`src/rtl/ddr3_clk_rst_seq.sv`:
```
// Reset sequencer for the DDR3 PLL domain: qualifies PLL lock, releases the DDR3
// controller reset, waits for calibration, then releases the system reset.
module ddr3_clk_rst_seq #(
  parameter int LOCK_STABLE  = 1024,
  parameter int DDR_RST_HOLD = 200,
  parameter int CAL_TIMEOUT  = 1048576,
  parameter int RETRY_MAX    = 3,
  parameter int CNT_W        = 21
) (
  input  logic       init_clk,
  input  logic       rst_n,
  input  logic       pll_lock,
  input  logic       cal_done,
  input  logic       clr_fault,
  output logic       ddr_rst_n,
  output logic       sys_rst_n,
  output logic       ready,
  output logic       fault,
  output logic [1:0] retry_cnt,
  output logic [2:0] state_o
);

  typedef enum logic [2:0] {
    S_WAIT_LOCK = 3'd0,
    S_STABLE    = 3'd1,
    S_DDR_RST   = 3'd2,
    S_WAIT_CAL  = 3'd3,
    S_RUN       = 3'd4,
    S_FAULT     = 3'd5
  } state_t;

  // The WAIT_LOCK sample counts as the first stable cycle, so STABLE exits one early.
  localparam logic [CNT_W-1:0] LOCK_LAST = CNT_W'(LOCK_STABLE - 1);
  localparam logic [CNT_W-1:0] HOLD_LAST = CNT_W'(DDR_RST_HOLD - 1);
  localparam logic [CNT_W-1:0] CAL_LAST  = CNT_W'(CAL_TIMEOUT - 1);
  localparam logic [1:0]       RETRY_LIM = 2'(RETRY_MAX);

  logic             r_lock_meta, r_lock_s;
  logic             r_cal_meta, r_cal_s;
  state_t           r_state;
  logic [CNT_W-1:0] r_cnt;
  logic [1:0]       r_retry;
  logic             r_ddr_rst_n, r_sys_rst_n, r_ready, r_fault;
  logic             w_restart;

  always_ff @(posedge init_clk or negedge rst_n) begin
    if (!rst_n) begin
      r_lock_meta <= 1'b0;
      r_lock_s    <= 1'b0;
      r_cal_meta  <= 1'b0;
      r_cal_s     <= 1'b0;
    end else begin
      r_lock_meta <= pll_lock;
      r_lock_s    <= r_lock_meta;
      r_cal_meta  <= cal_done;
      r_cal_s     <= r_cal_meta;
    end
  end

  // Lock loss beats timeout beats cal_done, so any restart pre-empts the RUN entry.
  always_comb begin
    w_restart = 1'b0;
    case (r_state)
      S_DDR_RST:  w_restart = !r_lock_s;
      S_WAIT_CAL: w_restart = !r_lock_s || (r_cnt == CAL_LAST);
      S_RUN:      w_restart = !r_lock_s || !r_cal_s;
      default:    w_restart = 1'b0;
    endcase
  end

  always_ff @(posedge init_clk or negedge rst_n) begin
    if (!rst_n) begin
      r_state     <= S_WAIT_LOCK;
      r_cnt       <= '0;
      r_retry     <= 2'd0;
      r_ddr_rst_n <= 1'b0;
      r_sys_rst_n <= 1'b0;
      r_ready     <= 1'b0;
      r_fault     <= 1'b0;
    end else if (w_restart) begin
      r_cnt       <= '0;
      r_ddr_rst_n <= 1'b0;
      r_sys_rst_n <= 1'b0;
      r_ready     <= 1'b0;
      if (r_retry < RETRY_LIM) begin
        r_retry <= r_retry + 2'd1;
        r_state <= S_WAIT_LOCK;
      end else begin
        r_state <= S_FAULT;
        r_fault <= 1'b1;
      end
    end else begin
      case (r_state)
        S_WAIT_LOCK: begin
          if (r_lock_s) begin
            r_state <= S_STABLE;
            r_cnt   <= CNT_W'(1);
          end else begin
            r_cnt <= '0;
          end
        end
        S_STABLE: begin
          if (!r_lock_s) begin
            r_state <= S_WAIT_LOCK;
            r_cnt   <= '0;
          end else if (r_cnt == LOCK_LAST) begin
            r_state <= S_DDR_RST;
            r_cnt   <= '0;
          end else begin
            r_cnt <= r_cnt + CNT_W'(1);
          end
        end
        S_DDR_RST: begin
          if (r_cnt == HOLD_LAST) begin
            r_state     <= S_WAIT_CAL;
            r_cnt       <= '0;
            r_ddr_rst_n <= 1'b1;
          end else begin
            r_cnt <= r_cnt + CNT_W'(1);
          end
        end
        S_WAIT_CAL: begin
          if (r_cal_s) begin
            r_state     <= S_RUN;
            r_sys_rst_n <= 1'b1;
            r_ready     <= 1'b1;
          end else begin
            r_cnt <= r_cnt + CNT_W'(1);
          end
        end
        S_RUN: ;
        S_FAULT: begin
          if (clr_fault) begin
            r_state <= S_WAIT_LOCK;
            r_cnt   <= '0;
            r_retry <= 2'd0;
            r_fault <= 1'b0;
          end
        end
        default: begin
          r_state     <= S_WAIT_LOCK;
          r_cnt       <= '0;
          r_ddr_rst_n <= 1'b0;
          r_sys_rst_n <= 1'b0;
          r_ready     <= 1'b0;
          r_fault     <= 1'b0;
        end
      endcase
    end
  end

  assign ddr_rst_n = r_ddr_rst_n;
  assign sys_rst_n = r_sys_rst_n;
  assign ready     = r_ready;
  assign fault     = r_fault;
  assign retry_cnt = r_retry;
  assign state_o   = r_state;

endmodule

```
`config.mk`:
```
export PLATFORM = ihp-sg13g2
export DESIGN_NAME = ddr3_clk_rst_seq
export DESIGN_NICKNAME = d
export VERILOG_FILES = /design/src/rtl/ddr3_clk_rst_seq.sv
export SDC_FILE = /design/constraint.sdc
export NUM_CORES = 1
export LEC_CHECK = 0
export CORE_MARGIN = 30
export CORE_UTILIZATION = 50
export DETAILED_ROUTE_END_ITERATION = 8
export DONT_BUFFER_PORTS = 1
export GPL_TIMING_DRIVEN = 1
export PLACE_DENSITY = 0.66
export SETUP_SLACK_MARGIN = 0.1
export SLEW_MARGIN = 20
export SYNTH_ARGS = -nofsm -noshare
export SYNTH_HDL_FRONTEND = slang
export SYNTH_SLANG_ARGS = --single-unit
```
`constraint.sdc`:
```
create_clock -name init_clk -period 4.44 [get_ports init_clk]
set_input_delay 0.222 -clock init_clk [delete_from_list [all_inputs] [get_ports init_clk]]
set_output_delay 0.222 -clock init_clk [all_outputs]
set_load 0.05 [all_outputs]
```
`ihp-sg13g2_excerpts/config.mk`:
```
# From ihp-sg13g2/config.mk (excerpt)
# A value set with ?= is a default, which the design's own settings replace.
export DONT_USE_CELLS += \
sg13g2_lgcp_1 \
sg13g2_sighold \
sg13g2_slgcp_1 \
sg13g2_dfrbp_2
export IO_PLACER_V ?= Metal2
export IO_PLACER_H ?= Metal3
export CORE_MARGIN ?= 17.5
export PLACE_DENSITY ?= 0.65
export MIN_ROUTING_LAYER    ?= Metal2
export MAX_ROUTING_LAYER    ?= Metal5
```
`ihp-sg13g2_excerpts/tech.lef`:
```
# From ihp-sg13g2/lef/sg13g2_tech.lef (excerpt)
LAYER Metal2
  TYPE ROUTING ;
  DIRECTION VERTICAL ;
  PITCH 0.48 ;
  WIDTH 0.20 ;
END Metal2
LAYER Metal3
  TYPE ROUTING ;
  DIRECTION HORIZONTAL ;
  PITCH 0.42 ;
  WIDTH 0.20 ;
END Metal3
LAYER Metal4
  TYPE ROUTING ;
  DIRECTION VERTICAL ;
  PITCH 0.48 ;
  WIDTH 0.20 ;
END Metal4
LAYER Metal5
  TYPE ROUTING ;
  DIRECTION HORIZONTAL ;
  PITCH 0.42 ;
  WIDTH 0.20 ;
END Metal5
# From ihp-sg13g2/lef/sg13g2_stdcell.lef (excerpt)
SITE CoreSite
  CLASS CORE ;
  SIZE 0.48 BY 3.78 ;
END CoreSite
```
`ihp-sg13g2_excerpts/setRC.tcl`:
```
# From ihp-sg13g2/setRC.tcl (excerpt)
# kohm/um and pF/um, for estimates until the routed wires are extracted.
set_layer_rc -layer Metal2 -resistance 2.53519E-03 -capacitance 1.69121E-04
set_layer_rc -layer Metal3 -resistance 1.54329E-03 -capacitance 1.82832E-04
set_layer_rc -layer Metal4 -resistance 6.31424E-04 -capacitance 1.66454E-04
set_layer_rc -layer Metal5 -resistance 6.84051E-04 -capacitance 8.57431E-05
set_wire_rc -signal -resistance 2.07259E-03 -capacitance 1.73072E-04
set_wire_rc -clock -resistance 2.48603E-03 -capacitance 1.44812E-04
```
`ihp-sg13g2_excerpts/cells.lib`:
```
/* Parts of the Liberty data used for synthesis and timing (excerpt, values as in the source). It
   holds, for a selection of cell families, the type with the most instances after synthesis of run
   1. Some cells of the worst setup path after layout of run 1 are included. Some of that path's
   arcs have their delay table, in full. Where several tables fit an arc's edges, the slowest sets
   its delay; tables that set no delay on this path are left out. Other cells, attributes and tables
   are omitted. */
/* ihp-sg13g2/lib/sg13g2_stdcell_typ_1p20V_25C.lib */
library (sg13g2_stdcell_typ_1p20V_25C) {
  delay_model : table_lookup;
  capacitive_load_unit (1,pf);
  leakage_power_unit : "1pW";
  time_unit : "1ns";
  voltage_unit : "1V";
  nom_temperature : 25;
  nom_voltage : 1.2;
  operating_conditions (sg13g2_stdcell_typ_1p20V_25C) {
    process : 1;
    temperature : 25;
    voltage : 1.2;
  }
  lu_table_template (TIMING_DELAY_7x7ds1) {
    variable_1 : input_net_transition;
    variable_2 : total_output_net_capacitance;
  }
  cell (sg13g2_a22oi_1) {
    area : 10.8486;
    pin (Y) {
      direction : "output";
      function : "!((A1*A2)+(B1*B2))";
      timing () {
        related_pin : "B1";
        timing_sense : negative_unate;
        timing_type : combinational;
        when : "(A1 * !A2)";
        cell_rise (TIMING_DELAY_7x7ds1) {
          index_1 ("0.0186, 0.0966, 0.174, 0.3294, 0.6408, 1.263, 2.5074");
          index_2 ("0.001, 0.0234, 0.039, 0.0648, 0.108, 0.18, 0.3");
          values ( \
            "0.0570122, 0.189285, 0.279486, 0.428416, 0.677611, 1.09264, 1.78424", \
            "0.0875936, 0.225227, 0.315707, 0.46484, 0.714441, 1.12967, 1.82213", \
            "0.108453, 0.259634, 0.350844, 0.499918, 0.749359, 1.16515, 1.85599", \
            "0.1374, 0.321113, 0.41991, 0.572738, 0.822456, 1.23777, 1.92887", \
            "0.176961, 0.416226, 0.535882, 0.70812, 0.969771, 1.38781, 2.07851", \
            "0.227735, 0.547114, 0.701041, 0.916426, 1.22169, 1.67299, 2.37297", \
            "0.292571, 0.718108, 0.926576, 1.20906, 1.60081, 2.14383, 2.92616" \
          );
        }
      }
    }
    pin (A1) {
      direction : "input";
      capacitance : 0.00310361;
    }
    pin (A2) {
      direction : "input";
      capacitance : 0.00309569;
    }
    pin (B1) {
      direction : "input";
      capacitance : 0.00303787;
    }
    pin (B2) {
      direction : "input";
      capacitance : 0.00301539;
    }
  }
  cell (sg13g2_dfrbpq_1) {
    area : 48.9888;
    cell_leakage_power : 510.516;
    pin (Q) {
      direction : "output";
      function : "IQ";
      timing () {
        related_pin : "CLK";
        timing_sense : non_unate;
        timing_type : rising_edge;
        cell_rise (TIMING_DELAY_7x7ds1) {
          index_1 ("0.0186, 0.0966, 0.174, 0.3294, 0.6408, 1.263, 2.5074");
          index_2 ("0.001, 0.0234, 0.039, 0.0648, 0.108, 0.18, 0.3");
          values ( \
            "0.156312, 0.221556, 0.264872, 0.336742, 0.456284, 0.655461, 0.98727", \
            "0.193883, 0.259702, 0.303134, 0.374646, 0.494267, 0.693571, 1.02603", \
            "0.219552, 0.28525, 0.328671, 0.400172, 0.519756, 0.718981, 1.05283", \
            "0.258003, 0.323679, 0.367198, 0.438686, 0.558207, 0.75734, 1.0894", \
            "0.313349, 0.378983, 0.422406, 0.494019, 0.613563, 0.812697, 1.14462", \
            "0.389671, 0.455303, 0.498808, 0.570266, 0.689911, 0.889149, 1.22102", \
            "0.492522, 0.55849, 0.601935, 0.673454, 0.793027, 0.992345, 1.32417" \
          );
        }
      }
    }
    pin (CLK) {
      direction : "input";
      capacitance : 0.00276968;
    }
    pin (D) {
      direction : "input";
      capacitance : 0.00141962;
    }
    pin (RESET_B) {
      direction : "input";
      capacitance : 0.00508666;
    }
    ff (IQ,IQN) {
      clear : "RESET_B'";
      clocked_on : "CLK";
      next_state : "D";
    }
  }
  cell (sg13g2_nor2_1) {
    area : 7.2576;
    cell_leakage_power : 82.9235;
    pin (Y) {
      direction : "output";
      function : "!(A+B)";
    }
    pin (A) {
      direction : "input";
      capacitance : 0.00304068;
    }
    pin (B) {
      direction : "input";
      capacitance : 0.00291906;
    }
  }
  cell (sg13g2_nor4_2) {
    area : 21.7728;
    pin (Y) {
      direction : "output";
      function : "!(A+B+C+D)";
      timing () {
        related_pin : "C";
        timing_sense : negative_unate;
        timing_type : combinational;
        cell_rise (TIMING_DELAY_7x7ds1) {
          index_1 ("0.0186, 0.0966, 0.174, 0.3294, 0.6408, 1.263, 2.5074");
          index_2 ("0.001, 0.0468, 0.078, 0.1296, 0.216, 0.36, 0.6");
          values ( \
            "0.0914896, 0.366506, 0.550948, 0.855455, 1.36546, 2.2153, 3.6316", \
            "0.115165, 0.392629, 0.577629, 0.883228, 1.39341, 2.24354, 3.6603", \
            "0.13108, 0.416917, 0.602156, 0.908036, 1.41844, 2.26848, 3.6865", \
            "0.153907, 0.466131, 0.653109, 0.959166, 1.47017, 2.32141, 3.73868", \
            "0.184139, 0.555214, 0.753106, 1.06475, 1.57717, 2.42881, 3.84633", \
            "0.230443, 0.693614, 0.92144, 1.25852, 1.78741, 2.64101, 4.05772", \
            "0.308915, 0.898428, 1.17894, 1.57503, 2.16212, 3.05847, 4.48963" \
          );
        }
      }
    }
    pin (A) {
      direction : "input";
      capacitance : 0.00575888;
    }
    pin (B) {
      direction : "input";
      capacitance : 0.00571716;
    }
    pin (C) {
      direction : "input";
      capacitance : 0.00567206;
    }
    pin (D) {
      direction : "input";
      capacitance : 0.00553397;
    }
  }
  cell (sg13g2_o21ai_1) {
    area : 9.072;
    cell_leakage_power : 126.64;
    pin (Y) {
      direction : "output";
      function : "!((A1+A2)*B1)";
    }
    pin (A1) {
      direction : "input";
      capacitance : 0.00337155;
    }
    pin (A2) {
      direction : "input";
      capacitance : 0.0033406;
    }
    pin (B1) {
      direction : "input";
      capacitance : 0.00320963;
    }
  }
}
```
# Word level (Yosys, flattened, before mapping)
# Index checks and enable logic that the tools add are counted.
# Widths: inputs -> output; s select.
[word_totals]
reg_bits = 33
output_inout_bits = 9
[classes]
add_sub_neg = 2
magnitude_cmp = 1
n_eq_ne = 20
n_mux = 32
n_reduce_logical = 16
[op_table]
columns = ["cell", "count"]
rows = [
  ["$mux 21", 6],
  ["$pmux 21 s6", 1],
  ["$mux 3", 8],
  ["$add 21x1->21 const B", 1],
  ["$eq 21x10->1 const B", 1],
  ["$eq 21x20->1 const B", 1],
  ["$eq 21x8->1 const B", 1],
  ["$pmux 3 s6", 1],
  ["$ne 3x3->1 const B", 5],
  ["$reduce_or 5->1", 3],
  ["$reduce_and 3->1", 3],
  ["$mux 1", 8],
  ["$mux 2", 4],
  ["$ne 2x1->1 const B", 4],
  ["$eq 3x2->1 const B", 2],
  ["$eq 3x3->1 const B", 2],
  ["$pmux 1 s2", 3],
  ["$reduce_and 6->1", 1],
  ["$ne 2x2->1 const B", 2],
  ["$ne 4x4->1 const B", 1],
  ["$reduce_and 2->1", 2],
  ["$reduce_bool 2->1", 2],
  ["$eq 3x1->1 const B", 1],
  ["$logic_not 3->1", 1],
  ["other kinds (5)", 7],
]

# Longest topological paths before layout
# Gate-level depths: netlist of run 1.
[logic_depth]
word_depth = 5
mapped_depth = 9

# Least setup slack after synthesis of run 1
# No wires, ideal clock.
[synth_path]
path_type = "flip-flop to flip-flop"
from = "register r_cnt[12]"
to = "register r_cnt[7]"
setup_ns = 0.117
arrival_time_ns = 1.303
setup_slack_ns = 3.021
path_stages_with_launch = 10
path_buffers = 3
path_cell_list = "dfrbpq_1 buf_8 nand4_1 nor4_2 a21oi_2 or2_1 buf_4 buf_8 nor4_2 a21o_1"
[synth_between]
elab_chain_cells = 5
elab_cells_between_ends = 14
cone_classes = "eq/ne: 6; mux: 6; reduce/logical: 2"
[synth_lines]
columns = ["item", "line", "rtl"]
rows = [
  ["from (decl)", "41", "logic [CNT_W-1:0] r_cnt;"],
  ["from (signal assigned)", "110", "r_cnt <= r_cnt + CNT_W'(1);"],
  ["from (signal assigned)", "119", "r_cnt <= r_cnt + CNT_W'(1);"],
  ["from (signal assigned)", "128", "r_cnt <= r_cnt + CNT_W'(1);"],
  ["$eq 21x20->1 / $eq 21x10->1 (equally long branches)", "65, 106", ""],
  ["$logic_or 1x1->1 / $mux 21 (equally long branches)", "65, 106", ""],
  ["$pmux 1 s3 / $mux 21 (equally long branches)", "63, 103", ""],
  ["$ne 3x3->1 (no line), or another cell as far along", "n/a", ""],
  ["$reduce_and 3->1 (no line) / $mux 21 (equally long branches)", "n/a", ""],
]
# Parallel ways exist; a longest one is shown, timed or not.
# A chain may end at the register's enable or synchronous reset.

# Final worst setup path of run 1
[layout_path]
from = "register r_cnt[3]"
to = "register r_cnt[15]"
[layout_between]
elab_chain_cells = 5
elab_cells_between_ends = 16
cone_classes = "add/sub: 1; eq/ne: 6; mux: 7; reduce/logical: 2"
[layout_lines]
columns = ["item", "line", "rtl"]
rows = [
  ["$add 21x1->21, or another cell as far along", "110, 119, 128", ""],
  ["$mux 21 / $logic_or 1x1->1 (equally long branches)", "106, 65", ""],
  ["$mux 21 / $pmux 1 s3 (equally long branches)", "103, 63", ""],
  ["$pmux 21 s6, or another cell as far along", "93", "case (r_state)"],
  ["$mux 21 / $reduce_and 3->1 (equally long branches)", "n/a", ""],
]
# Parallel ways exist; a longest one is shown, timed or not. The select of a mux whose other input is x is not followed.

# Use of the excerpt's cells after synthesis of run 1
[synth_cell_usage]
columns = ["cell", "count", "total_area_um2"]
rows = [
  ["dfrbpq_1", 33, 1616.6],
  ["o21ai_1", 27, 244.9],
  ["nor2_1", 22, 159.7],
  ["a22oi_1", 14, 151.9],
  ["nor4_2", 5, 108.9],
  ["types not in the excerpt (25)", 145, 1373.5],
  ["total", 246, 3655.5],
]

# Cell delays on the worst setup path of the routed design of run 1
# Loads are pin plus wire capacitance. Wire resistance can move a delay away from a plain table lookup.
[layout_launch]
path_type = "flip-flop to flip-flop"
launch_clock_arrival_ns = 0.2179
[layout_path_arcs]
columns = ["cell", "arc", "edges", "wire_delay_in_ns", "input_slew_ns", "output_load_pF", "arc_delay_ns", "out_arrival_ns"]
rows = [
  ["dfrbpq_1", "CLK->Q", "rise->rise", 0.0000, 0.0402, 0.0238, 0.2332, 0.4512],
  ["nand4_1", "D->Y", "rise->fall", 0.0000, 0.1026, 0.0299, 0.3431, 0.7943],
  ["nor4_2", "C->Y", "fall->rise", 0.0004, 0.3479, 0.0183, 0.2749, 1.0696],
  ["and2_1", "B->X", "rise->rise", 0.0001, 0.2347, 0.0224, 0.2031, 1.2728],
  ["a21oi_2", "A1->Y", "rise->fall", 0.0003, 0.1030, 0.0228, 0.1191, 1.3922],
  ["buf_1", "A->X", "fall->fall", 0.0003, 0.0922, 0.0331, 0.1617, 1.5541],
  ["buf_1", "A->X", "fall->fall", 0.0002, 0.1082, 0.0264, 0.1518, 1.7061],
  ["a22oi_1", "B1->Y", "fall->rise", 0.0003, 0.0883, 0.0039, 0.1022, 1.8086],
  ["o21ai_1", "B1->Y", "rise->fall", 0.0000, 0.0810, 0.0044, 0.0640, 1.8726],
]
[layout_path_end]
arrival_time_ns = 1.8726
t_required_ns = 4.5353
setup_slack_ns = 2.6627

==> results list, run 1 <==
- Unrepaired setup endpoints after global routing: false
* Setup violation total in the final timing report: 0
* Instance count after placement with tap cells included: 248
- STA classifies the critical path startpoint as a flop.
* Buffer levels on the longest clock path: 2
- Initial cell density of the core: 0.5175
* Share of synthesized area occupied by flip-flops and latches: 0.4422
* Placeable core region: 0.007065 mm^2
* CTS Buf Count: 9
- In this run the worst setup path begins at r_cnt[3].
- DP Area: around 0.0036 mm^2
- Reg2Reg Launch Point: r_cnt[3]
- The flow ran to the end, and the final reports show no timing, DRC or antenna violations.
- Final non-filler cell area: roughly 0.0038 mm^2
- The final route contains ~1,800 vias.
- The detail route stage leaves a number of antenna-violating nets equal to 0.
* Post-synth design cell area: 0.003656 mm^2
* Global Route Usage Sum: 0.04146
* Final routed wirelength across all metal layers: 6166 um
* Post-Synthesis Mean Instance Area: around 15 um^2
* Highest-count cells in the layout ignoring fill and taps: 33 x sg13g2_dfrbpq_1, 27 x sg13g2_o21ai_1, 22 x sg13g2_inv_1, 22 x sg13g2_nor2_1, 19 x sg13g2_a21oi_1
- Class of the most critical setup path: flop to flop
- The tree is rooted in a sg13g2_buf_4.
* Transition time of the tightest slew-check pin: around 0.44 ns
- Number of global-route vias before repair: between 1,500 and 2,000
- Post-cts sizing count: 0
- Top Family by Delay on Critical Path: simple AND/OR/NAND/NOR gates
* Clock latency on the worst-skew pair: approximately 0.22 ns
- The max-fanout violation count was 0.
- Leaving out fill and tap cells, the most frequent cell in the layout is sg13g2_dfrbpq_1.
- The synthesized design contains 33 register bits.
- Non-Filler Instances: 266
- Number of failing hold endpoints at the final stage: 0
- The first routing iteration left 70 violations.
- Entering global routing, the biggest net connects 34 pins.
- Type of the most critical hold path: input port to asynchronous set/reset pin
- The number of nets handed over by synthesis was between 200 and 300.
* Number of library cell types mapped by synthesis: 30
* Worst clock skew: about 0.0067 ns
* Io pins: 14
- Worst R2R Setup Slack: 2.66 ns
- Maxcap violations: 0
- The first detailed-routing pass ran for 4 iterations.
- Highest Clock Rate: 0.5626 GHz
* Max VDD drop: around 1.4 mV
- The repair_antennas step left the layout with diodes totalling 0.
- Slew Viols, Final: 0
- Peak per-stage delay on the critical path: 0.34 ns
- Of the cells placed in the final design, the portion with a size suffix greater than 1 is 0.06767.
- Overall die height: 145.5 um
- The initial antenna violation count is 0.
- The critical path contains buffers and inverters numbering 2 combined.
* Routed WL per cell: between 20 and 25 um
* Quantity of I/O buffers inserted on ports: 0
- The congestion estimate from routability-driven global placement came to about 0.48.
- FF-to-FF path depth: 8
- CTS H-tree depth: 3
- STA classifies the critical path endpoint as a flop.
- In the finished design, the share of the clock period the worst path needs comes to 0.4003.
- Tap cell instance count: 0
- Number of cells produced by synthesis: 246
* Core Rows: 22
- WP data required: 4.54 ns
* Worst reg2reg path endpoint: r_cnt[15]
* # nets final: ~270
- The cell that appears most often on the critical path is sg13g2_buf_1.
* Final HPWL DP: ~4500 um
- For this design, the sink count on the clock tree is 33.
- Wire length of the first global-routing pass: 10,290 um
- Stages on worst setup path: 8
- TritonCTS built the clock tree.
- CP Cell Sequence: nand4_1, nor4_2, and2_1, a21oi_2, buf_1, buf_1, a22oi_1, o21ai_1
- For this run, the number of Yosys warnings is 1.
- Remaining design rule violation count: 0
- In the final timing run, aggregate negative setup slack is 0 ns.
- Overflow left after global routing: 0
- Critical path's slowest cell: sg13g2_nand4_1
* Crit path arrival time: between 1.5 and 2 ns
- Dividing the detail-routed via count by the number of cells gives about 6.7.
- Die width: ~150 um
* FILL cells: ~400
- Reg clk slew, reported paths: about 0.040 ns
- Final critical path time including I/O delays and setup: about 1.8 ns
* Peak fanout along the critical path: 8
- The area growth from synthesis to layout is 4.665%.
* Normalized max-slew margin: 0.8250
- Leakage power total: around 0.22 uW
* Total Die Area: about 0.021 mm^2
- Power per cell area: ~180 mW/mm^2
==> per-stage QoR <==
step	util	setup slack, ns	hold WS, ns	power, uW
after global routing	0.5416	2.494	0.07874	712.2
after global placement	0.5131	2.734	0.1844	533.6
final	0.5416	2.663	0.09919	685.5
after CTS	0.5370	2.678	0.01601	688.0
after detailed placement	0.5131	2.695	0.1842	533.5
after floorplan	-	3.021	0.1836	513.8
==> logic make-up (layout without fill, tap and decap cells) <==
kind of cell	Yosys count	count (layout)	synth area share
AND/OR/NAND/NOR	115	115	0.3013
AO/OA/AOI/OAI	71	71	0.1959
flip-flops	33	33	0.4422
buffers and inverters	26	46	0.05658
XOR/XNOR	1	1	0.003971
==> synthesized netlist by cell type <==
library cell / number / area share
sg13g2_a21o_1: 7 / 0.024
sg13g2_a21oi_1: 19 / 0.047
sg13g2_a21oi_2: 2 / 0.0079
sg13g2_a221oi_1: 2 / 0.0079
sg13g2_a22oi_1: 14 / 0.042
sg13g2_and2_1: 11 / 0.027
sg13g2_and4_1: 1 / 0.0040
sg13g2_buf_1: 5 / 0.0099
sg13g2_buf_2: 3 / 0.0074
sg13g2_buf_4: 1 / 0.0040
sg13g2_buf_8: 2 / 0.013
sg13g2_dfrbpq_1: 33 / 0.44
sg13g2_inv_1: 15 / 0.022
sg13g2_nand2_1: 12 / 0.024
sg13g2_nand2_2: 1 / 0.0030
sg13g2_nand2b_1: 9 / 0.022
sg13g2_nand3_1: 13 / 0.032
sg13g2_nand3b_1: 1 / 0.0035
sg13g2_nand4_1: 11 / 0.033
sg13g2_nor2_1: 22 / 0.044
sg13g2_nor2_2: 1 / 0.0030
sg13g2_nor2b_1: 7 / 0.017
sg13g2_nor3_1: 5 / 0.012
sg13g2_nor4_1: 6 / 0.018
sg13g2_nor4_2: 5 / 0.030
sg13g2_o21ai_1: 27 / 0.067
sg13g2_or2_1: 7 / 0.017
sg13g2_or3_1: 2 / 0.0069
sg13g2_or4_1: 1 / 0.0040
sg13g2_xnor2_1: 1 / 0.0040
==> repair_timing <==
| action | in CTS | in global routing |
|---|---|---|
| endpoints found under the setup margin | 0 | 0 |
| endpoints found under the hold margin | 0 | 2 |
| setup buffers | 0 | 0 |
| hold buffers | 0 | 2 |
==> how the worst max path moves through the flow <==
stage	to	slack, ns
2_1_floorplan	r_cnt[7]	3.02
3_3_place_gp	r_cnt[13]	2.73
3_5_place_dp	r_cnt[15]	2.69
4_1_cts	r_cnt[15]	2.68
5_1_grt	r_cnt[12]	2.49
6_report	r_cnt[15]	2.66
==> worst register-to-register path, stage by stage (launching register included) <==
cell and delay, ns:
sg13g2_dfrbpq_1 0.23, sg13g2_nand4_1 0.34, sg13g2_nor4_2 0.28, sg13g2_and2_1 0.20
sg13g2_a21oi_2 0.12, sg13g2_buf_1 0.16, sg13g2_buf_1 0.15, sg13g2_a22oi_1 0.10
sg13g2_o21ai_1 0.06
==> area by class of cell <==
| type | count | area [um^2] | share of cell area |
|---|---|---|---|
| clock buffer | 9 | 130.6 | 0.03414 |
| clock inverter | 7 | 38.10 | 0.009957 |
| inverter | 15 | 81.65 | 0.02134 |
| multi-input combinational | 187 | 1833 | 0.4789 |
| sequential | 33 | 1617 | 0.4225 |
| timing repair buffer | 15 | 127.0 | 0.03319 |
==> power by group <==
part	internal, uW	switching (uW)
Sequential	422	27.3
Clock	78.9	75.3
Combinational	29.6	52.2
Total	530	155
==> flip-flops by register name, indices dropped and copies added (netlist names) <==
register / cells
ddr_rst_n: 1
fault: 1
r_cal_meta: 1
r_cal_s: 1
r_cnt: 21
r_lock_meta: 1
r_lock_s: 1
ready: 1
retry_cnt: 2
state_o: 3
==> metal layers <==
layer,up-vias,track usage,routed length [um]
Metal2,798,0.09709,2974
Metal4,2,0,226
Metal5,-,0,8
Metal3,47,0.07141,2956
Metal1,948,-,-
(Power assumes the default switching activity.)
==> run 2: changes to the inputs <==
Settings changed: PLACE_DENSITY 0.66 to 0.69.
Clock period 4.44 ns to 1.6 ns, I/O delays scaled along.
==> results list, run 2 (synthesis results as in run 1) <==
- Outcome: complete, no violations (unchanged).
- The period utilization is 0.8886 (was 0.4003).
- Reg clk slew, reported paths: 0.04 ns (about the same)
- The final count of pins violating max slew was 0 (unchanged).
- The half-perimeter wire length after detailed placement was 4881 um (was 4510 um).
- The final clock skew was 0.006270 ns (was 0.006707 ns).
- Unrepaired setup endpoints after global routing: true (was false)
* CP Cell Sequence: nand4_1, buf_1, or3_1, or2_1, a22oi_1, o21ai_1, a21o_1 (was nand4_1, nor4_2, and2_1, a21oi_2, buf_1, buf_1, a22oi_1, o21ai_1)
- Power per cell area: 480.2 mW/mm^2 (was 179.1 mW/mm^2)
- The kind of path behind the tightest hold check is input port to flop (was input port to asynchronous set/reset pin).
- The signed area change from the synthesized netlist to the final layout came to 10.17% (was 4.665%).
- The number of nets in the final layout was 291 (was 266).
* CTS Buf Count: 9 (unchanged)
* Count of inserted antenna diode cells: 0 (unchanged)
- Buffer levels on the longest clock path: 2 (unchanged)
* Critical path's slowest cell: sg13g2_dfrbpq_1 (was sg13g2_nand4_1)
- The routed length on Metal3 came to 3016 um (was 2956 um).
* Quantity of I/O buffers inserted on ports: 0 (unchanged)
- Commonest non-fill, non-tap cell in the layout: sg13g2_dfrbpq_1 (unchanged)
- The post-route antenna net violation count is 0 (unchanged).
- The max-fanout violation count came to 0 (unchanged).
- The share of the core filled with cells in the final layout is 0.5701 (was 0.5416).
- Global Route Usage Sum: 0.04322 (was 0.04146)
- Vias: 1,915 (was 1,795)
* Setup TNS: 0 ns (unchanged)
* Num Clock Sinks: 33 (unchanged)
- Largest net degree at the start of global routing: 34 (unchanged)
* Max VDD drop: 5.979 mV (was 1.398 mV)
* Io pins: 14 (unchanged)
- The via count of the first global-routing pass was 1,844 (was 1,758).
- The area of the die is 0.02117 mm^2 (unchanged).
- Iter 0 DRT Violations: 134 (was 70)
- Total internal power: 1487 uW (was 530.5 uW)
- The ratio of cells with drive above 1 in the final layout is 0.08247 (was 0.06767).
* Final critical path time including I/O delays and setup: 1.422 ns (was 1.777 ns)
- CTS H-tree depth: 3 (unchanged)
- Normalized max-slew margin: 0.8213 (was 0.8250)
* Worst hold slack across all endpoints: 0.07384 ns (was 0.09919 ns)
- Remaining design rule violation count: 0 (unchanged)
- Wire length of the first global-routing pass: 10,560 um (was 10,290 um)
* WP data required: 1.71 ns (was 4.54 ns)
- Transition time of the tightest slew-check pin: 0.4480 ns (was 0.4388 ns)
* Leakage power total: 0.2047 uW (was 0.2170 uW)
- The area of all placed cells without fillers was 0.004028 mm^2 (was 0.003827 mm^2).
- Class of the most critical setup path: flop to flop (unchanged)
* Final weighted congestion of routability-driven global placement: 0.4728 (was 0.4818)
- Maxcap violations: 0 (unchanged)
- The Metal4 wire length is 249 um (was 226 um).
- Routed length on Metal2: 3494 um (was 2974 um)
- The well tap count is 0 (unchanged).
* Gate power share: 0.152 (was 0.119)
- The clock tree root driver cell is sg13g2_buf_4 (unchanged).
- Clock latency on the worst-skew pair: 0.23 ns (was 0.22 ns)
- The number of cell rows came to 22 (unchanged).
* Average vias per placed instance: 6.581 (was 6.748)
- The number of buffers and inverters on the critical path is 1 (was 2).
- The number of fill cells is 406 (was 401).
* Switching share of power: 0.2309 (was 0.2258)
* Setup violation total in the final timing report: 0 (unchanged)
- The initial antenna violation count came to 0 (unchanged).
- Final routed wirelength across all metal layers: 6780 um (was 6166 um)
- The data arrival time of the critical path came to 1.53 ns (was 1.87 ns).
* Highest Clock Rate: 0.7034 GHz (was 0.5626 GHz)
* CTS tree: done (unchanged)
- Highest-count cells in the layout ignoring fill and taps: 33 x sg13g2_dfrbpq_1, 31 x sg13g2_buf_1, 27 x sg13g2_o21ai_1 (was 33 x sg13g2_dfrbpq_1, 27 x sg13g2_o21ai_1, 22 x sg13g2_inv_1, 22 x sg13g2_nor2_1, 19 x sg13g2_a21oi_1).
- The category of cells accounting for the largest share of critical-path delay is simple AND/OR/NAND/NOR gates (unchanged).
* Reg power frac: 0.629 (was 0.655)
- The die outline width was 145.5 um (unchanged).
- The final global-route overflow total was 0 (unchanged).
* Register ranked first by flip-flop count: r_cnt (unchanged)
- Routed WL per cell: 23.30 um (was 23.18 um)
- Critical Path Start Type: flop (unchanged)
- Initial cell density of the core: 0.5175 (unchanged)
- The nature of the critical path endpoint is a flop (unchanged).
- The part of the power in the clock network is 0.219 (was 0.225).
* DP Area: 0.003739 mm^2 (was 0.003625 mm^2)
- The hold violation count in the final report came to 0 (unchanged).
- The flip-flop count of the largest register, all copies and words added came to 21 (unchanged).
* Placeable core region: 0.007065 mm^2 (unchanged)
- First-pass iteration count of the detailed router: 4 (unchanged)
- The height of the die was 145.5 um (unchanged).
- The power spent charging and discharging nets came to 446.6 uW (was 154.8 uW).
- Peak per-stage delay on the critical path: 0.22 ns (was 0.34 ns)
* Peak fanout along the critical path: 5 (was 8)
[run 2: cell count changes in the layout (fill, tap and decap cells not counted)]
| cell | before | now |
|---|---|---|
| sg13g2_buf_1 | 13 | 31 |
| sg13g2_buf_2 | 0 | 6 |
| sg13g2_dlygate4sd3_1 | 2 | 3 |
[run 2: repair_timing]
action / in CTS / in global routing
setup endpoints to repair: 0 / 21
endpoints found under the hold margin: 35 / 0
resized for setup: 0 / 1
setup buffers: 0 / 4
hold buffers: 3 / 0
[run 2: worst register-to-register path, stage delays in order (launching register included)]
cell and delay (ns):
sg13g2_dfrbpq_1 0.22, sg13g2_nand4_1 0.19, sg13g2_buf_1 0.17, sg13g2_or3_1 0.20, sg13g2_or2_1 0.16, sg13g2_a22oi_1 0.16, sg13g2_o21ai_1 0.08, sg13g2_a21o_1 0.13
[run 2: stage by stage]
step | setup slack [ns] | total power [uW] | instances
2_1_floorplan | 0.1806 | 1426 | 246
3_3_place_gp | 0.1623 | 1494 | 263
3_5_place_dp | 0.1682 | 1495 | 263
4_1_cts | 0.1455 | 1940 | 282
5_1_grt | 0.07652 | 2020 | 291
6_report | 0.1783 | 1934 | 291
[run 2: worst paths after layout]
path / from / endpoint / slack [ns] / cells past startpoint
worst max-delay path: r_cnt[0] / r_cnt[10] / 0.18 / 7
worst min-delay path: clr_fault / retry_cnt[1] / 0.07 / 2
worst max register to register: r_cnt[0] / r_cnt[10] / 0.18 / 7
worst min register to register: r_lock_meta / r_lock_s / 0.19 / 0
max in group asynchronous: rst_n / r_cnt[0] / 0.51 / 4
min in group asynchronous: rst_n / state_o[0] / 0.53 / 2
[run 2: routing by layer]
metal	vias to the layer above	share of wire	global-route usage
Metal3	51	0.44	0.07075
Metal1	996	-	-
Metal5	-	0.0029	0
Metal2	865	0.52	0.1057
Metal4	3	0.037	0.0002106
[run 2: area by class of cell]
type                       count  area, um^2  area share
clock inverter                 7       38.10    0.009459
multi-input combinational    187        1833      0.4550
inverter                      15       81.65     0.02027
clock buffer                   9       130.6     0.03243
sequential                    33        1617      0.4014
timing repair buffer          40       328.4     0.08153
[run 2: power by group through the flow]
stage               sequential (uW)  clock, uW  combinational [uW]
detailed placement             1230          0                 266
global route                   1220        478                 324
finish                         1220        423                 294
CTS                            1220        441                 282
floorplan                      1240          0                 183
global placement               1230          0                 266
==> run 3: changes to the inputs <==
Settings changed: HOLD_SLACK_MARGIN from default to 0.12.
==> results list, run 3 (synthesis results as in run 1) <==
* Outcome: complete, no violations (unchanged)
* Switching share of power: 0.2322 (was 0.2309)
- The signed area change from the synthesized netlist to the final layout was 10.62% (was 10.17%).
* Reg clk slew, reported paths: 0.04 ns (about the same)
* Commonest non-fill, non-tap cell in the layout: sg13g2_dfrbpq_1 (unchanged)
- The vias after detailed routing was 1,924 (was 1,915).
- Reg power frac: 0.628 (was 0.629)
- The flip-flop count of the largest register, all copies and words added was 21 (unchanged).
- The register with the most flip-flops was r_cnt (unchanged).
* Final HPWL DP: 4881 um (unchanged)
* Clock latency on the worst-skew pair: 0.23 ns (about the same)
- Unrepaired setup endpoints after global routing: true (unchanged).
- Gate power share: 0.153 (was 0.152)
* Routed length on Metal2: 3527 um (was 3494 um)
* Critical Path End Type: flop (unchanged)
- Initial cell density of the core: 0.5175 (unchanged)
- Die width: 145.5 um (unchanged)
- The instance count on the critical path was 7 (unchanged).
- Maxcap violations: 0 (unchanged)
- Peak per-stage delay on the critical path: 0.22 ns (about the same)
- Buffer levels on the longest clock path: 2 (unchanged)
* Core Rows: 22 (unchanged)
- Global Route Usage Sum: 0.04322 (unchanged)
- The count of input and output buffers is 0 (unchanged).
* Average vias per placed instance: 6.589 (was 6.581)
- The type of the worst setup path was flop to flop (unchanged).
- The total detailed-routing wirelength is 6790 um (was 6780 um).
- Setup violation total in the final timing report: 0 (unchanged)
* Peak fanout along the critical path: 5 (unchanged)
* Crit path arrival time: 1.53 ns (about the same)
* Total net switching power: 450.1 uW (was 446.6 uW)
- The endpoint of the worst-slack reg-to-reg timing path was r_cnt[10] (unchanged).
* Share of post-route cells with drive strength above 1: 0.08219 (was 0.08247)
- The well tap count came to 0 (unchanged).
- Power per cell area: 479.4 mW/mm^2 (was 480.2 mW/mm^2)
- Placeable core region: 0.007065 mm^2 (unchanged)
- The register-to-register setup slack came to 0.18 ns (about the same).
* Setup TNS: 0 ns (unchanged)
- The worst ir drop on vdd came to 5.989 mV (was 5.979 mV).
- The final global-route overflow total came to 0 (unchanged).
* Final core occ: 0.5724 (was 0.5701)
- FF-to-FF path depth: 7 (unchanged)
* Library cell used as clock root buffer: sg13g2_buf_4 (unchanged)
* Critical path's slowest cell: sg13g2_dfrbpq_1 (unchanged)
- The period utilization came to 0.8873 (was 0.8886).
- Number of failing hold endpoints at the final stage: 0 (unchanged)
* Startpoint of the most critical hold path: r_lock_meta (was clr_fault)
* WHS Path Cells: 0 (was 2)
- Worst clock skew: 0.006103 ns (was 0.006270 ns)
* CTS H-tree depth: 3 (unchanged)
- CTS Buf Count: 9 (unchanged)
- Wire length of the first global-routing pass: 10,570 um (was 10,560 um)
- CP Cell Sequence: nand4_1, buf_1, or3_1, or2_1, a22oi_1, o21ai_1, a21o_1 (unchanged).
* Io pins: 14 (unchanged)
- The number of nets in the final layout came to 292 (was 291).
- The internal power contribution was 1488 uW (was 1487 uW).
* Remaining design rule violation count: 0 (unchanged)
- The worst slew margin relative to its limit is 0.8209 (was 0.8213).
- Final critical path time including I/O delays and setup: 1.420 ns (was 1.422 ns)
- The number of inserted diodes was 0 (unchanged).
- Highest-count cells in the layout ignoring fill and taps: 33 x sg13g2_dfrbpq_1, 31 x sg13g2_buf_1, 27 x sg13g2_o21ai_1 (unchanged).
- Share of power burned in the clock network: 0.219 (about the same)
- The static leakage is 0.2039 uW (was 0.2047 uW).
- The detailed router's first-iteration violation count is 109 (was 134).
- Type of the most critical hold path: flop to flop (was input port to flop)
* Reg2Reg Launch Point: r_cnt[2] (was r_cnt[0])
- The weighted congestion reported at the end of routability-driven placement came to 0.4728 (unchanged).
- The number of fill cells came to 405 (was 406).
* Overall die height: 145.5 um (unchanged)
- Amount of wire on Metal4 after detailed routing: 176 um (was 249 um)
- The maximum frequency from static timing analysis was 0.7044 GHz (was 0.7034 GHz).
- The routed length on Metal3 is 3085 um (was 3016 um).
- CTS tree: done (unchanged)
- Critical Path Start Type: flop (unchanged)
- The number of detailed-route iterations in the first pass was 4 (unchanged).
* WP buf/inv: 1 (unchanged)
- The initial antenna violation count came to 0 (unchanged).
* Num Clock Sinks: 33 (unchanged)
* WP data required: 1.71 ns (about the same)
- The final count of pins violating max slew was 0 (unchanged).
* Total Die Area: 0.02117 mm^2 (unchanged)
- Top Family by Delay on Critical Path: simple AND/OR/NAND/NOR gates (unchanged)
* Antenna violation net count after detailed routing: 0 (unchanged)
- The worst-margin pin slew came to 0.4490 ns (was 0.4480 ns).
* Routed WL per cell: 23.25 um (was 23.30 um)
* Destination of the worst hold path: r_lock_s (was retry_cnt[1])
* Number of global-route vias before repair: 1,845 (was 1,844)
- Number of max-fanout violations in the final report: 0 (unchanged)
- Largest net degree at the start of global routing: 34 (unchanged)
[run 3: timing repair]
action | in CTS | in global routing
hold buffers | 4 | 0
setup buffers | 0 | 4
gates resized for setup | 0 | 1
setup endpoints to repair | 0 | 21
endpoints found under the hold margin | 38 | 0
[run 3: layout make-up]
type / count / area, um^2 / share of cell area
Clock inverter: 7 / 38.10 / 0.009421
Sequential cell: 33 / 1617 / 0.3997
Timing Repair Buffer: 41 / 344.7 / 0.08524
Inverter: 15 / 81.65 / 0.02019
Clock buffer: 9 / 130.6 / 0.03230
Multi-Input combinational cell: 187 / 1833 / 0.4531
[run 3: how the worst max path moves through the flow]
stage                     startpoint   endpoint  slack [ns]
after floorplan            r_cnt[12]   r_cnt[7]        0.18
after detailed placement   r_cnt[13]   r_cnt[6]        0.17
after global placement     r_cnt[13]   r_cnt[6]        0.16
final                       r_cnt[2]  r_cnt[10]        0.18
after global routing       r_cnt[13]   r_cnt[6]        0.08
after CTS                  r_cnt[13]   r_cnt[6]        0.15
[run 3: power groups by stage]
stage               clock (uW)  sequential, uW  combinational [uW]
finish                     425            1220                 297
global route               478            1220                 326
detailed placement           0            1230                 266
floorplan                    0            1240                 183
CTS                        441            1220                 284
global placement             0            1230                 266
[run 3: through the flow]
| stage | setup slack, ns | total power, uW | area, um^2 | hold WS [ns] | instances |
|---|---|---|---|---|---|
| after CTS | 0.1455 | 1942 | 3974 | 0.1953 | 283 |
| final | 0.1803 | 1939 | 4044 | 0.1944 | 292 |
| after global routing | 0.07652 | 2022 | 4044 | 0.2021 | 292 |
| after floorplan | 0.1806 | 1426 | 3656 | 0.1122 | 246 |
| after global placement | 0.1623 | 1494 | 3739 | 0.1126 | 263 |
| after detailed placement | 0.1682 | 1495 | 3739 | 0.1126 | 263 |
[run 3: per-layer routing]
metal   track usage  share of wire  up-vias
Metal1            -              -      997
Metal3      0.07059           0.45       37
Metal5            0              0        -
Metal2       0.1059           0.52      890
Metal4    0.0002106          0.026        0
